### src/rtl/sal_rw_arb.sv
// Read/write request arbiter: batches requests by direction, bounds each batch
// for fairness, inserts a programmable turnaround gap on every direction
// switch and presents one registered request per cycle to the scheduler.
module sal_rw_arb #(
    parameter int ADDR_W   = 32,
    parameter int ID_W     = 4,
    parameter int RD_BATCH = 8,
    parameter int WR_BATCH = 8,
    parameter int TURN_CYC = 2
) (
    input  logic              clk,
    input  logic              rst_n,
    input  logic              rd_req_valid,
    output logic              rd_req_ready,
    input  logic [ID_W-1:0]   rd_req_id,
    input  logic [ADDR_W-1:0] rd_req_addr,
    input  logic              wr_req_valid,
    output logic              wr_req_ready,
    input  logic [ID_W-1:0]   wr_req_id,
    input  logic [ADDR_W-1:0] wr_req_addr,
    input  logic              wr_data_avail,
    output logic              out_valid,
    input  logic              out_ready,
    output logic              out_is_wr,
    output logic [ID_W-1:0]   out_id,
    output logic [ADDR_W-1:0] out_addr,
    output logic [1:0]        mode
);
    localparam int BMAX = (RD_BATCH > WR_BATCH) ? RD_BATCH : WR_BATCH;
    localparam int BW   = $clog2(BMAX + 1);
    localparam logic [BW-1:0] RD_LIM = BW'(RD_BATCH);
    localparam logic [BW-1:0] WR_LIM = BW'(WR_BATCH);
    localparam logic [BW-1:0] ONE    = BW'(1);
    // The switch decision cycle is itself the first bubble, so the TURN
    // state only has to cover the remaining TURN_CYC-1 idle cycles.
    localparam logic [3:0] TURN_LOAD = (TURN_CYC > 1) ? 4'(TURN_CYC - 1) : 4'd0;

    typedef enum logic [1:0] {
        IDLE = 2'd0,
        RD   = 2'd1,
        WR   = 2'd2,
        TURN = 2'd3
    } state_t;

    state_t          state_reg, state_next;
    logic [BW-1:0]   batch_cnt_reg, batch_cnt_next;
    logic [3:0]      turn_cnt_reg, turn_cnt_next;
    logic            turn_wr_reg, turn_wr_next;
    logic            grant_rd, grant_wr;
    logic            rd_elig, wr_elig, slot_free;
    logic            rd_cont, wr_cont;
    logic [BW-1:0]   rd_sat_inc, wr_sat_inc;

    assign rd_elig   = rd_req_valid;
    assign wr_elig   = wr_req_valid & wr_data_avail;
    assign slot_free = !out_valid | out_ready;

    // Staying in the current direction is allowed until the batch limit, or
    // indefinitely when the other direction has nothing eligible.
    assign rd_cont    = rd_elig && ((batch_cnt_reg < RD_LIM) || !wr_elig);
    assign wr_cont    = wr_elig && ((batch_cnt_reg < WR_LIM) || !rd_elig);
    assign rd_sat_inc = (batch_cnt_reg >= RD_LIM) ? RD_LIM : batch_cnt_reg + ONE;
    assign wr_sat_inc = (batch_cnt_reg >= WR_LIM) ? WR_LIM : batch_cnt_reg + ONE;

    assign rd_req_ready = grant_rd & rst_n;
    assign wr_req_ready = grant_wr & rst_n;
    assign mode         = state_reg;

    // State, batch and turnaround registers.
    always_ff @(posedge clk) begin
        if (!rst_n) begin
            state_reg     <= IDLE;
            batch_cnt_reg <= '0;
            turn_cnt_reg  <= '0;
            turn_wr_reg   <= 1'b0;
        end else begin
            state_reg     <= state_next;
            batch_cnt_reg <= batch_cnt_next;
            turn_cnt_reg  <= turn_cnt_next;
            turn_wr_reg   <= turn_wr_next;
        end
    end

    // Next-state and grant decision.
    always_comb begin
        state_next     = state_reg;
        batch_cnt_next = batch_cnt_reg;
        turn_cnt_next  = turn_cnt_reg;
        turn_wr_next   = turn_wr_reg;
        grant_rd       = 1'b0;
        grant_wr       = 1'b0;
        case (state_reg)
            IDLE: begin
                if (slot_free) begin
                    if (rd_elig) begin
                        grant_rd       = 1'b1;
                        state_next     = RD;
                        batch_cnt_next = ONE;
                    end else if (wr_elig) begin
                        grant_wr       = 1'b1;
                        state_next     = WR;
                        batch_cnt_next = ONE;
                    end
                end
            end
            RD: begin
                if (rd_cont) begin
                    if (slot_free) begin
                        grant_rd       = 1'b1;
                        batch_cnt_next = rd_sat_inc;
                    end
                end else if (wr_elig) begin
                    if (TURN_CYC == 0) begin
                        if (slot_free) begin
                            grant_wr       = 1'b1;
                            state_next     = WR;
                            batch_cnt_next = ONE;
                        end
                    end else if (TURN_CYC == 1) begin
                        state_next     = WR;
                        batch_cnt_next = '0;
                    end else begin
                        state_next     = TURN;
                        turn_cnt_next  = TURN_LOAD;
                        turn_wr_next   = 1'b1;
                        batch_cnt_next = '0;
                    end
                end
            end
            WR: begin
                if (wr_cont) begin
                    if (slot_free) begin
                        grant_wr       = 1'b1;
                        batch_cnt_next = wr_sat_inc;
                    end
                end else if (rd_elig) begin
                    if (TURN_CYC == 0) begin
                        if (slot_free) begin
                            grant_rd       = 1'b1;
                            state_next     = RD;
                            batch_cnt_next = ONE;
                        end
                    end else if (TURN_CYC == 1) begin
                        state_next     = RD;
                        batch_cnt_next = '0;
                    end else begin
                        state_next     = TURN;
                        turn_cnt_next  = TURN_LOAD;
                        turn_wr_next   = 1'b0;
                        batch_cnt_next = '0;
                    end
                end
            end
            TURN: begin
                // Counts down regardless of backpressure; always lands in the
                // latched target even if that requester has gone away.
                if (turn_cnt_reg <= 4'd1) begin
                    state_next    = turn_wr_reg ? WR : RD;
                    turn_cnt_next = 4'd0;
                end else begin
                    turn_cnt_next = turn_cnt_reg - 4'd1;
                end
            end
            default: state_next = IDLE;
        endcase
    end

    // Output register: load on grant, hold while stalled, clear when drained.
    always_ff @(posedge clk) begin
        if (!rst_n) begin
            out_valid <= 1'b0;
            out_is_wr <= 1'b0;
            out_id    <= '0;
            out_addr  <= '0;
        end else if (grant_rd || grant_wr) begin
            out_valid <= 1'b1;
            out_is_wr <= grant_wr;
            out_id    <= grant_wr ? wr_req_id : rd_req_id;
            out_addr  <= grant_wr ? wr_req_addr : rd_req_addr;
        end else if (out_ready) begin
            out_valid <= 1'b0;
        end
    end
endmodule

### config.mk
export PLATFORM = asap7
export DESIGN_NAME = sal_rw_arb
export DESIGN_NICKNAME = d
export VERILOG_FILES = /design/src/rtl/sal_rw_arb.sv
export SDC_FILE = /design/constraint.sdc
export NUM_CORES = 1
export LEC_CHECK = 0
export BUFFER_PORTS_ARGS = -buffer_cell BUFx2_ASAP7_75t_R
export CORE_MARGIN = 1
export CORE_UTILIZATION = 50
export CORNER = TC
export CTS_BUF_LIST = BUFx4_ASAP7_75t_R
export CTS_CLUSTER_SIZE = 30
export DETAILED_ROUTE_END_ITERATION = 16
export PLACE_DENSITY = 0.79
export SLEW_MARGIN = 5
export SYNTH_ARGS = -nofsm -noshare
export SYNTH_HDL_FRONTEND = slang
export SYNTH_SLANG_ARGS = --single-unit
### constraint.sdc
# times in ps, capacitances in fF
create_clock -name clk -period 410 [get_ports clk]
set_input_delay 0 -clock clk [delete_from_list [all_inputs] [get_ports clk]]
set_output_delay 0 -clock clk [all_outputs]
set_load 2 [all_outputs]
==> impl_metrics.py, run 1 <==
metrics = {
    "worst_hold_path": {
        "worstHoldPathType": "in -> reg",
        "timing.hold.worst_path_depth": 4,
        "hold_start": "wr_req_addr[2]",
        "hold_end": "out_addr[2]$_SDFFE_PN0P_",
    },
    "yosys": {
        "synth_largest_area_cell": "DFFHQNx1",
        "number_of_standard_cells_after_synthesis": 352,
        "synth-seq-area-share": 0.3452,
        "post_synth_most_frequent_cells": "78 x AO21x1, 49 x DFFHQNx1, 46 x INVx1, 43 x OA211x2, 42 x AND2x2",
        "synthArstFlopShare": 0,
        "synth_ff_type": "DFFHQNx1",
        "synth.top_cell.area_share": 0.3452,
        "yosysMostFrequentCell": "AO21x1",
        "syn_avg_cell_area_um2": 0.1176,
        "synthesis.area_um2": 41.39,
        "syn_nets": 430,
        "number_of_register_bits_inferred_by_synthesis": 49,
        "synth_cell_type_count": 31,
        "synthesis.yosys.warnings": 1,
        "synth_top_cells_by_area": "DFFHQNx1 35%, AO21x1 16%, OA211x2 12%",
    },
    "pwr": {
        "comb_power_share": 0.472,
        "power_per_cell_area_mw_per_mm2": 9820,
        "static-leakage-power_nw": 47.88,
        "switchingPower_uw": 179.5,
        "cell_internal_power_uw": 342.1,
        "seq_power_share": 0.388,
        "vdd_ir_drop_max_mv": 2.645,
        "power_switching_share": 0.3441,
        "power.share.clock": 0.140,
    },
    "route": {
        "detail_route.drc_violations": 0,
        "detail-route-antenna-nets": 0,
        "routed-via-count": 3650,
        "dr_vias_cell": 6.553,
        "finalWirelength_um": 969,
        "wire_per_inst_um": 1.740,
        "drt_first_pass_iters": 3,
        "drt_iter0_markers": 95,
    },
    "global_route": {
        "grt_max_degree": 52,
        "first_global_vias": 3634,
        "grt_usage": 0.09696,
        "first_pass_grt_wire_length_um": 1576,
        "grt_overflow": 0,
    },
    "sta": {
        "maxSlewHeadroom": 0.5027,
        "fmax_mhz": 3046,
        "grt_setup_unrepaired": "false",
        "final.setup_skew_ps": 3.388,
        "finalCritPeriodShare": 0.8008,
        "setup_viol_count_final": 0,
        "post-route-worst-setup-slack_ps": 81.65,
        "fin_setup_tns_ps": 0,
        "worst_pin_slew_ps": 159.1,
        "final-max-slew-violation-count": 0,
        "min_period_ps": 328.3,
        "final-hold-violation-count": 0,
    },
    "setup_path": {
        "critPathRequiredTime_ps": 456,
        "rr_startpoint": "mode[0]$_SDFFE_PN0P_",
        "critPathKind": "reg -> reg",
        "cp.arrival_ps": 374,
        "worstPathMaxFanout": 37,
        "critical_path.startpoint_type": "register",
        "reg2reg_to": "out_addr[15]$_SDFFE_PN0P_",
        "reg2reg_depth": 6,
        "worst_setup_slack_for_register_to_register_paths_ps": 82,
        "end_kind": "register",
    },
    "cts": {
        "post_cts_resize_count": 0,
        "cts.path.max_buffers": 2,
        "tritoncts": "built",
        "numCtsBuffers": 5,
        "cts_sinks": 49,
        "cts.clk_slew.worst_paths_ps": 27,
        "h_tree_depth_reported_by_cts": 2,
        "cts_root_buffer": "BUFx4",
        "clkLatencyLatePin_ps": 58,
    },
    "layout": {
        "area_growth_syn_to_layout_pct": 28.35,
        "regMostFlops": "out_addr",
        "insertedDiodeCount": 0,
        "final_net_count": 568,
        "layout-drive-gt1-share": 0.5662,
        "largest_reg_flops": 32,
        "final_core_utilization": 0.6573,
    },
    "run": {
        "maxCapViolations": 0,
    },
    "placed_design": {
        "worst_case_setup_slack_after_placement_ps": 87.62,
        "place_congestion": 0.5343,
        "numPortBuffers": 119,
        "post-dp-hpwl_um": 678.6,
    },
    "floorplan": {
        "initial_utilization": 0.5121,
        "die_area_um2": 123.2,
        "io_pins": 120,
        "die_height_um": 11.10,
        "std_cell_rows": 33,
        "die_width_um": 11.10,
        "core_area_um2": 80.83,
    },
    "status": {
        "outcome": "finished, final reports clean",
    },
}
[worst max-delay path by stage]
stage                         start                   endpoint  slack (ps)
3_5_place_dp   mode[0]$_SDFFE_PN0P_  out_addr[10]$_SDFFE_PN0P_          88
3_3_place_gp   mode[0]$_SDFFE_PN0P_   out_addr[0]$_SDFFE_PN0P_          89
6_report       mode[0]$_SDFFE_PN0P_  out_addr[15]$_SDFFE_PN0P_          82
5_1_grt        mode[0]$_SDFFE_PN0P_   out_addr[0]$_SDFFE_PN0P_          72
2_1_floorplan  mode[1]$_SDFFE_PN0P_  out_addr[28]$_SDFFE_PN0P_         142
4_1_cts        mode[0]$_SDFFE_PN0P_  out_addr[10]$_SDFFE_PN0P_          88
[routing by layer]
layer,global-route usage,wire length [um],share of wire,vias to the layer above
M7,0,0,0,-
M6,0,0,0,0
M5,0.03549,62,0.064,0
M4,0.03844,109,0.11,72
M3,0.1973,451,0.47,258
M2,0.2010,346,0.36,1845
M1,-,-,-,1475
[cell families (layout without fill, tap and decap cells)]
group	after synthesis	count (layout)	synth area share
AOI/OAI and AO/OA	145	145	0.3593
and+or+nand+nor	79	79	0.1726
buffers and inverters	78	217	0.1191
DFF	49	49	0.3452
xor gates and xnor gates	1	1	0.003875
[metrics by stage]
step | power (mW) | hold WS (ps) | cells | instance area [um2]
after floorplan | 0.4077 | 22.75 | 352 | 41.39
after detailed placement | 0.4489 | 53.48 | 512 | 49.69
after global routing | 0.5409 | 3.433 | 557 | 53.13
after global placement | 0.4469 | 52.91 | 512 | 49.69
after CTS | 0.5237 | 3.943 | 557 | 53.13
final | 0.5217 | 5.076 | 557 | 53.13
[placed cells by master, fill, tap and decap left out, drive strengths merged]
master	Yosys	routed
OR2	4	4
AND4	3	3
NOR3	1	1
AND2	43	43
OA221	2	2
AO221	1	1
DFFHQN	49	49
OA211	43	43
INV	48	50
BUF	30	167
OR4	1	1
OA22	1	1
OAI22	1	1
XOR2	1	1
AOI211	1	1
OR3	5	5
OAI21	3	3
AOI21	3	3
AND3	9	9
NOR2	5	5
OA21	11	11
NAND2	8	8
AO32	1	1
AO21	78	78
[area by class of cell]
type,instances,area [um2]
Multi-Input combinational cell,225,22.18
Tap cell,66,1.925
Timing Repair Buffer,161,11.87
Fill cell,488,27.70
Inverter,48,2.129
Sequential cell,49,14.29
Clock inverter,2,0.1312
Clock buffer,6,0.6124
[what timing repair did]
action | CTS | global route
hold endpoints to repair | 37 | 0
hold buffers | 37 | 0
setup buffers | 0 | 0
[power by group through the flow]
stage / combinational (mW) / sequential (mW) / clock [mW]
after floorplan: 0.206 / 0.202 / 0
after detailed placement: 0.240 / 0.209 / 0
after global placement: 0.238 / 0.208 / 0
final: 0.246 / 0.203 / 0.0730
after CTS: 0.247 / 0.203 / 0.0744
after global routing: 0.259 / 0.204 / 0.0781
[critical path: stages (launching register included)]
cell and delay, ps:
DFFHQNx1 91, INVx2 34, NAND2x1 29, AO221x2 39, BUFx3 46, AO21x1 33
OA211x2 26
(Power assumes the default switching activity.)
==> inputs of run 2 (changes only) <==
CORE_UTILIZATION = 47   (was 50)
PLACE_DENSITY = 0.78   (was 0.79)
clock period = 300 ps   (was 410 ps; I/O delays follow)
==> impl_metrics.py, run 2 (synthesis results as in run 1) <==
metrics = {
    "cts": {
        "h_tree_depth_reported_by_cts": 2,
        "cts_root_buffer": "BUFx4",
        "post_cts_resize_count": 0,
        "cts.clk_slew.worst_paths_ps": 27,
        "tritoncts": "built",
        "numCtsBuffers": 5,
        "cts.path.max_buffers": 2,
        "clkLatencyLatePin_ps": 58,
        "cts_sinks": 49,
        "post-cts-setup-buffers": 0,
    },
    "pwr": {
        "vdd_ir_drop_max_mv": 3.574,
        "comb_power_share": 0.484,
        "power.share.clock": 0.146,
        "cell_internal_power_uw": 479.1,
        "switchingPower_uw": 246.6,
        "static-leakage-power_nw": 49.01,
        "power_switching_share": 0.3398,
        "seq_power_share": 0.370,
        "power_per_cell_area_mw_per_mm2": 13490,
    },
    "worst_hold_path": {
        "worstHoldPathType": "in -> reg",
    },
    "floorplan": {
        "die_area_um2": 129.6,
        "std_cell_rows": 34,
        "io_pins": 120,
        "die_width_um": 11.38,
        "initial_utilization": 0.4827,
        "core_area_um2": 85.76,
        "die_height_um": 11.38,
    },
    "sta": {
        "worst_pin_slew_ps": 155.4,
        "fmax_mhz": 3465,
        "final.setup_skew_ps": 3.265,
        "finalCritPeriodShare": 0.9619,
        "maxSlewHeadroom": 0.5144,
        "min_period_ps": 288.6,
        "post-route-worst-setup-slack_ps": 11.43,
        "final-hold-violation-count": 0,
        "setup_viol_count_final": 0,
        "final-max-slew-violation-count": 0,
        "fin_setup_tns_ps": 0,
        "grt_setup_unrepaired": "false",
    },
    "setup_path": {
        "end_kind": "output pin",
        "cp.arrival_ps": 289,
        "critPathRequiredTime_ps": 300,
        "critPathKind": "reg -> out",
        "critical_path.startpoint_type": "register",
        "worstPathMaxFanout": 40,
    },
    "layout": {
        "layout-drive-gt1-share": 0.5706,
        "layout.cell_area.non_filler_um2": 53.80,
        "regMostFlops": "out_addr",
        "layout.cells.most_common": "BUFx2",
        "largest_reg_flops": 32,
        "final_net_count": 573,
        "mostFrequentLayoutCells": "156 x BUFx2, 78 x AO21x1, 49 x DFFHQNx1",
        "insertedDiodeCount": 0,
        "area_growth_syn_to_layout_pct": 29.97,
    },
    "run": {
        "maxCapViolations": 0,
    },
    "route": {
        "drt_first_pass_iters": 4,
        "drt_iter0_markers": 96,
        "routed-via-count": 3631,
        "wire_per_inst_um": 1.722,
        "finalWirelength_um": 971,
        "dr_vias_cell": 6.438,
        "detail_route.drc_violations": 0,
        "detail-route-antenna-nets": 0,
    },
    "placed_design": {
        "post-dp-hpwl_um": 685.8,
        "dpl_cell_area_um2": 50.30,
        "numPortBuffers": 119,
        "worst_case_setup_slack_after_placement_ps": 26.19,
        "place_congestion": 0.5186,
    },
    "global_route": {
        "grt_usage": 0.09213,
        "first_pass_grt_wire_length_um": 1530,
        "grt_overflow": 0,
        "first_global_vias": 3621,
        "grt_max_degree": 52,
    },
    "status": {
        "outcome": "finished, final reports clean",
    },
}
-- run 2: changes by cell type in the layout (fill, tap and decap cells not counted) --
| cell | delta |
|---|---|
| BUFx6f | +2 |
| INVx4 | +1 |
| BUFx3 | +3 |
| BUFx4 | +1 |
| INVx3 | -1 |
| INVx2 | -1 |
-- run 2: area by class of cell --
| type | count | area [um2] |
|---|---|---|
| inverters | 48 | 2.129 |
| well taps | 68 | 1.983 |
| clock inverters | 1 | 0.08748 |
| clock buffers | 7 | 0.7144 |
| multi-input cells | 225 | 22.18 |
| fillers | 493 | 31.96 |
| flip-flops and latches | 49 | 14.29 |
| repair buffers | 166 | 12.42 |
-- run 2: metrics by stage --
step	hold slack, ps	total power, mW	std cells	utilization
after floorplan	22.75	0.5572	352	-
after global placement	52.11	0.6169	519	0.5865
after detailed placement	52.54	0.6214	519	0.5865
after CTS	2.559	0.7290	564	0.6273
after global routing	3.167	0.7518	564	0.6273
final	3.255	0.7258	564	0.6273
-- run 2: path summary, 6_finish.rpt --
kind / start / end / slack [ps] / cells after the start
max: out_valid$_SDFFE_PN0P_ / rd_req_ready / 11 / 5
min: out_ready / out_valid$_SDFFE_PN0P_ / 3 / 4
max reg2reg: mode[0]$_SDFFE_PN0P_ / out_addr[31]$_SDFFE_PN0P_ / 18 / 7
min reg2reg: turn_cnt_reg[3]$_SDFFE_PN0P_ / turn_cnt_reg[3]$_SDFFE_PN0P_ / 63 / 2
-- run 2: power by group through the flow --
stage / Clock (mW) / Sequential, mW / Combinational (mW)
floorplan: 0 / 0.276 / 0.282
global placement: 0 / 0.277 / 0.340
global route: 0.112 / 0.271 / 0.369
CTS: 0.107 / 0.269 / 0.353
detailed placement: 0 / 0.278 / 0.344
finish: 0.106 / 0.269 / 0.351
-- run 2: what timing repair did --
action                     4_1_cts  5_1_grt
hold buffers                    37        0
setup endpoints to repair        0        0
hold endpoints to repair        37        0
-- run 2: routing by layer --
| metal | up-vias | GRT usage | wire length (um) |
|---|---|---|---|
| M7 | - | 0 | 0 |
| M6 | 0 | 0 | 0 |
| M5 | 0 | 0.03377 | 70 |
| M4 | 74 | 0.03960 | 112 |
| M3 | 210 | 0.1957 | 458 |
| M2 | 1862 | 0.1787 | 329 |
| M1 | 1485 | - | - |
-- run 2: critical path, cell delays in order (launching register included) --
cell and delay [ps]:
DFFHQNx1 63, OR2x2 35, BUFx6f 35, OA211x2 52
AND2x2 21, BUFx2 22
==> inputs of run 3 (changes only) <==
REMOVE_ABC_BUFFERS = 1   (was unset)
==> impl_metrics.py, run 3 (synthesis results as in run 1) <==
metrics = {
    "route": {
        "drt_iter0_markers": 79,
        "routed-via-count": 3641,
        "routed-wl-m3_um": 456,
        "detail-route-antenna-nets": 0,
        "drt_first_pass_iters": 3,
        "m2_length_um": 340,
        "route.m4.wl_um": 148,
        "wire_per_inst_um": 1.755,
        "finalWirelength_um": 988,
        "dr_vias_cell": 6.467,
        "detail_route.drc_violations": 0,
    },
    "floorplan": {
        "die_height_um": 11.38,
        "std_cell_rows": 34,
        "core_area_um2": 85.76,
        "io_pins": 120,
        "die_width_um": 11.38,
        "initial_utilization": 0.4827,
        "die_area_um2": 129.6,
    },
    "sta": {
        "maxSlewHeadroom": 0.4730,
        "finalCritPeriodShare": 0.9823,
        "worst_pin_slew_ps": 168.6,
        "fin_setup_tns_ps": 0,
        "grt_setup_unrepaired": "false",
        "final.setup_skew_ps": 3.582,
        "final-hold-violation-count": 0,
        "min_period_ps": 294.7,
        "setup_viol_count_final": 0,
        "fmax_mhz": 3393,
        "post-route-worst-setup-slack_ps": 5.301,
        "final-max-slew-violation-count": 0,
    },
    "cts": {
        "tritoncts": "built",
        "clkLatencyLatePin_ps": 58,
        "post-cts-setup-buffers": 0,
        "numCtsBuffers": 5,
        "holdBufCountCts": 37,
        "cts_root_buffer": "BUFx4",
        "h_tree_depth_reported_by_cts": 2,
        "post_cts_resize_count": 0,
        "cts.path.max_buffers": 2,
        "cts_sinks": 49,
        "cts.clk_slew.worst_paths_ps": 29,
    },
    "placed_design": {
        "worst_case_setup_slack_after_placement_ps": 14.79,
        "dpl_cell_area_um2": 50.27,
        "post-dp-hpwl_um": 714.5,
        "place_congestion": 0.5641,
        "numPortBuffers": 119,
        "dp_cells": 518,
    },
    "layout": {
        "final_cell_count_no_fill": 563,
        "final_net_count": 572,
        "layout.cells.most_common": "BUFx2",
        "fillerInstances": 467,
        "layout-drive-gt1-share": 0.5697,
        "mostFrequentLayoutCells": "156 x BUFx2, 78 x AO21x1, 49 x DFFHQNx1",
        "insertedDiodeCount": 0,
        "area_growth_syn_to_layout_pct": 29.73,
        "largest_reg_flops": 32,
        "regMostFlops": "out_addr",
        "layout.cell_area.non_filler_um2": 53.70,
    },
    "worst_hold_path": {
        "timing.hold.worst_path_depth": 4,
        "worstHoldPathType": "in -> reg",
    },
    "setup_path": {
        "critPathSlowestCell": "DFFHQNx1",
        "critPathKind": "reg -> reg",
        "timing.critical_path.max_delay_family": "compound AO/OA/AOI/OAI gates",
        "end_kind": "register",
        "cp.arrival_ps": 349,
        "max_stage_delay_ps": 76,
        "critPathRequiredTime_ps": 354,
        "critPathBufInv": 1,
        "critical_path.startpoint_type": "register",
        "worstPathMaxFanout": 32,
        "path_depth": 6,
        "worst_setup_slack_for_register_to_register_paths_ps": 5,
        "reg2reg_depth": 6,
        "path_cells": "AND3x2 > OA21x2 > AO221x2 > BUFx6f > AO21x1 > OA211x2",
    },
    "pwr": {
        "power_per_cell_area_mw_per_mm2": 13430,
        "vdd_ir_drop_max_mv": 3.623,
        "static-leakage-power_nw": 48.92,
        "report.power.total_uw": 721.3,
    },
    "status": {
        "outcome": "finished, final reports clean",
    },
    "global_route": {
        "grt_overflow": 0,
        "first_global_vias": 3578,
        "grt_max_degree": 52,
        "grt_usage": 0.09402,
        "first_pass_grt_wire_length_um": 1573,
    },
    "run": {
        "maxCapViolations": 0,
    },
}
run 3: cell count changes in the layout (fill, tap and decap cells not counted), sizes merged:
cell  delta
BUF      -3
INV      +2
run 3: worst reg2reg max path: stages (launching register included):
cell and delay, ps:
DFFHQNx1 76, AND3x2 32, OA21x2 27, AO221x2 49, BUFx6f 36, AO21x1 36, OA211x2 35
run 3: power breakdown:
group	leakage, nW	internal (mW)	switching (mW)	total (mW)
Combinational	37.0	0.181	0.172	0.352
Sequential	11.1	0.255	0.0158	0.271
Clock	0.827	0.0343	0.0640	0.0984
Total	48.9	0.470	0.252	0.721
run 3: path summary, 6_finish.rpt:
| kind | start | end |
|---|---|---|
| worst max register to register | mode[0]$_SDFFE_PN0P_ | out_addr[13]$_SDFFE_PN0P_ |
| worst min register to register | turn_cnt_reg[3]$_SDFFE_PN0P_ | turn_cnt_reg[3]$_SDFFE_PN0P_ |
| worst min-delay path | wr_req_addr[12] | out_addr[12]$_SDFFE_PN0P_ |
| worst max-delay path | mode[0]$_SDFFE_PN0P_ | out_addr[13]$_SDFFE_PN0P_ |
run 3: metal layers:
layer	share of wire	GRT usage	vias up
M7	0	0	-
M6	0	0	0
M5	0.043	0.02185	0
M4	0.15	0.06100	56
M3	0.46	0.1857	254
M2	0.34	0.1913	1848
M1	-	-	1483
run 3: cell type report:
type,instances,area [um2],area share
Clock buffer,5,0.5103,0.009503
Clock inverter,3,0.2187,0.004073
Inverter,48,2.129,0.03964
Multi-Input combinational cell,225,22.18,0.4130
Sequential cell,49,14.29,0.2661
Tap cell,68,1.983,0.03693
Timing Repair Buffer,165,12.39,0.2308
run 3: stage by stage:
step | hold WS [ps] | utilization
finish | 4.034 | 0.6261
global placement | 54.52 | 0.5862
detailed placement | 54.38 | 0.5862
global route | 2.036 | 0.6261
CTS | 3.728 | 0.6261
floorplan | 1.852 | -
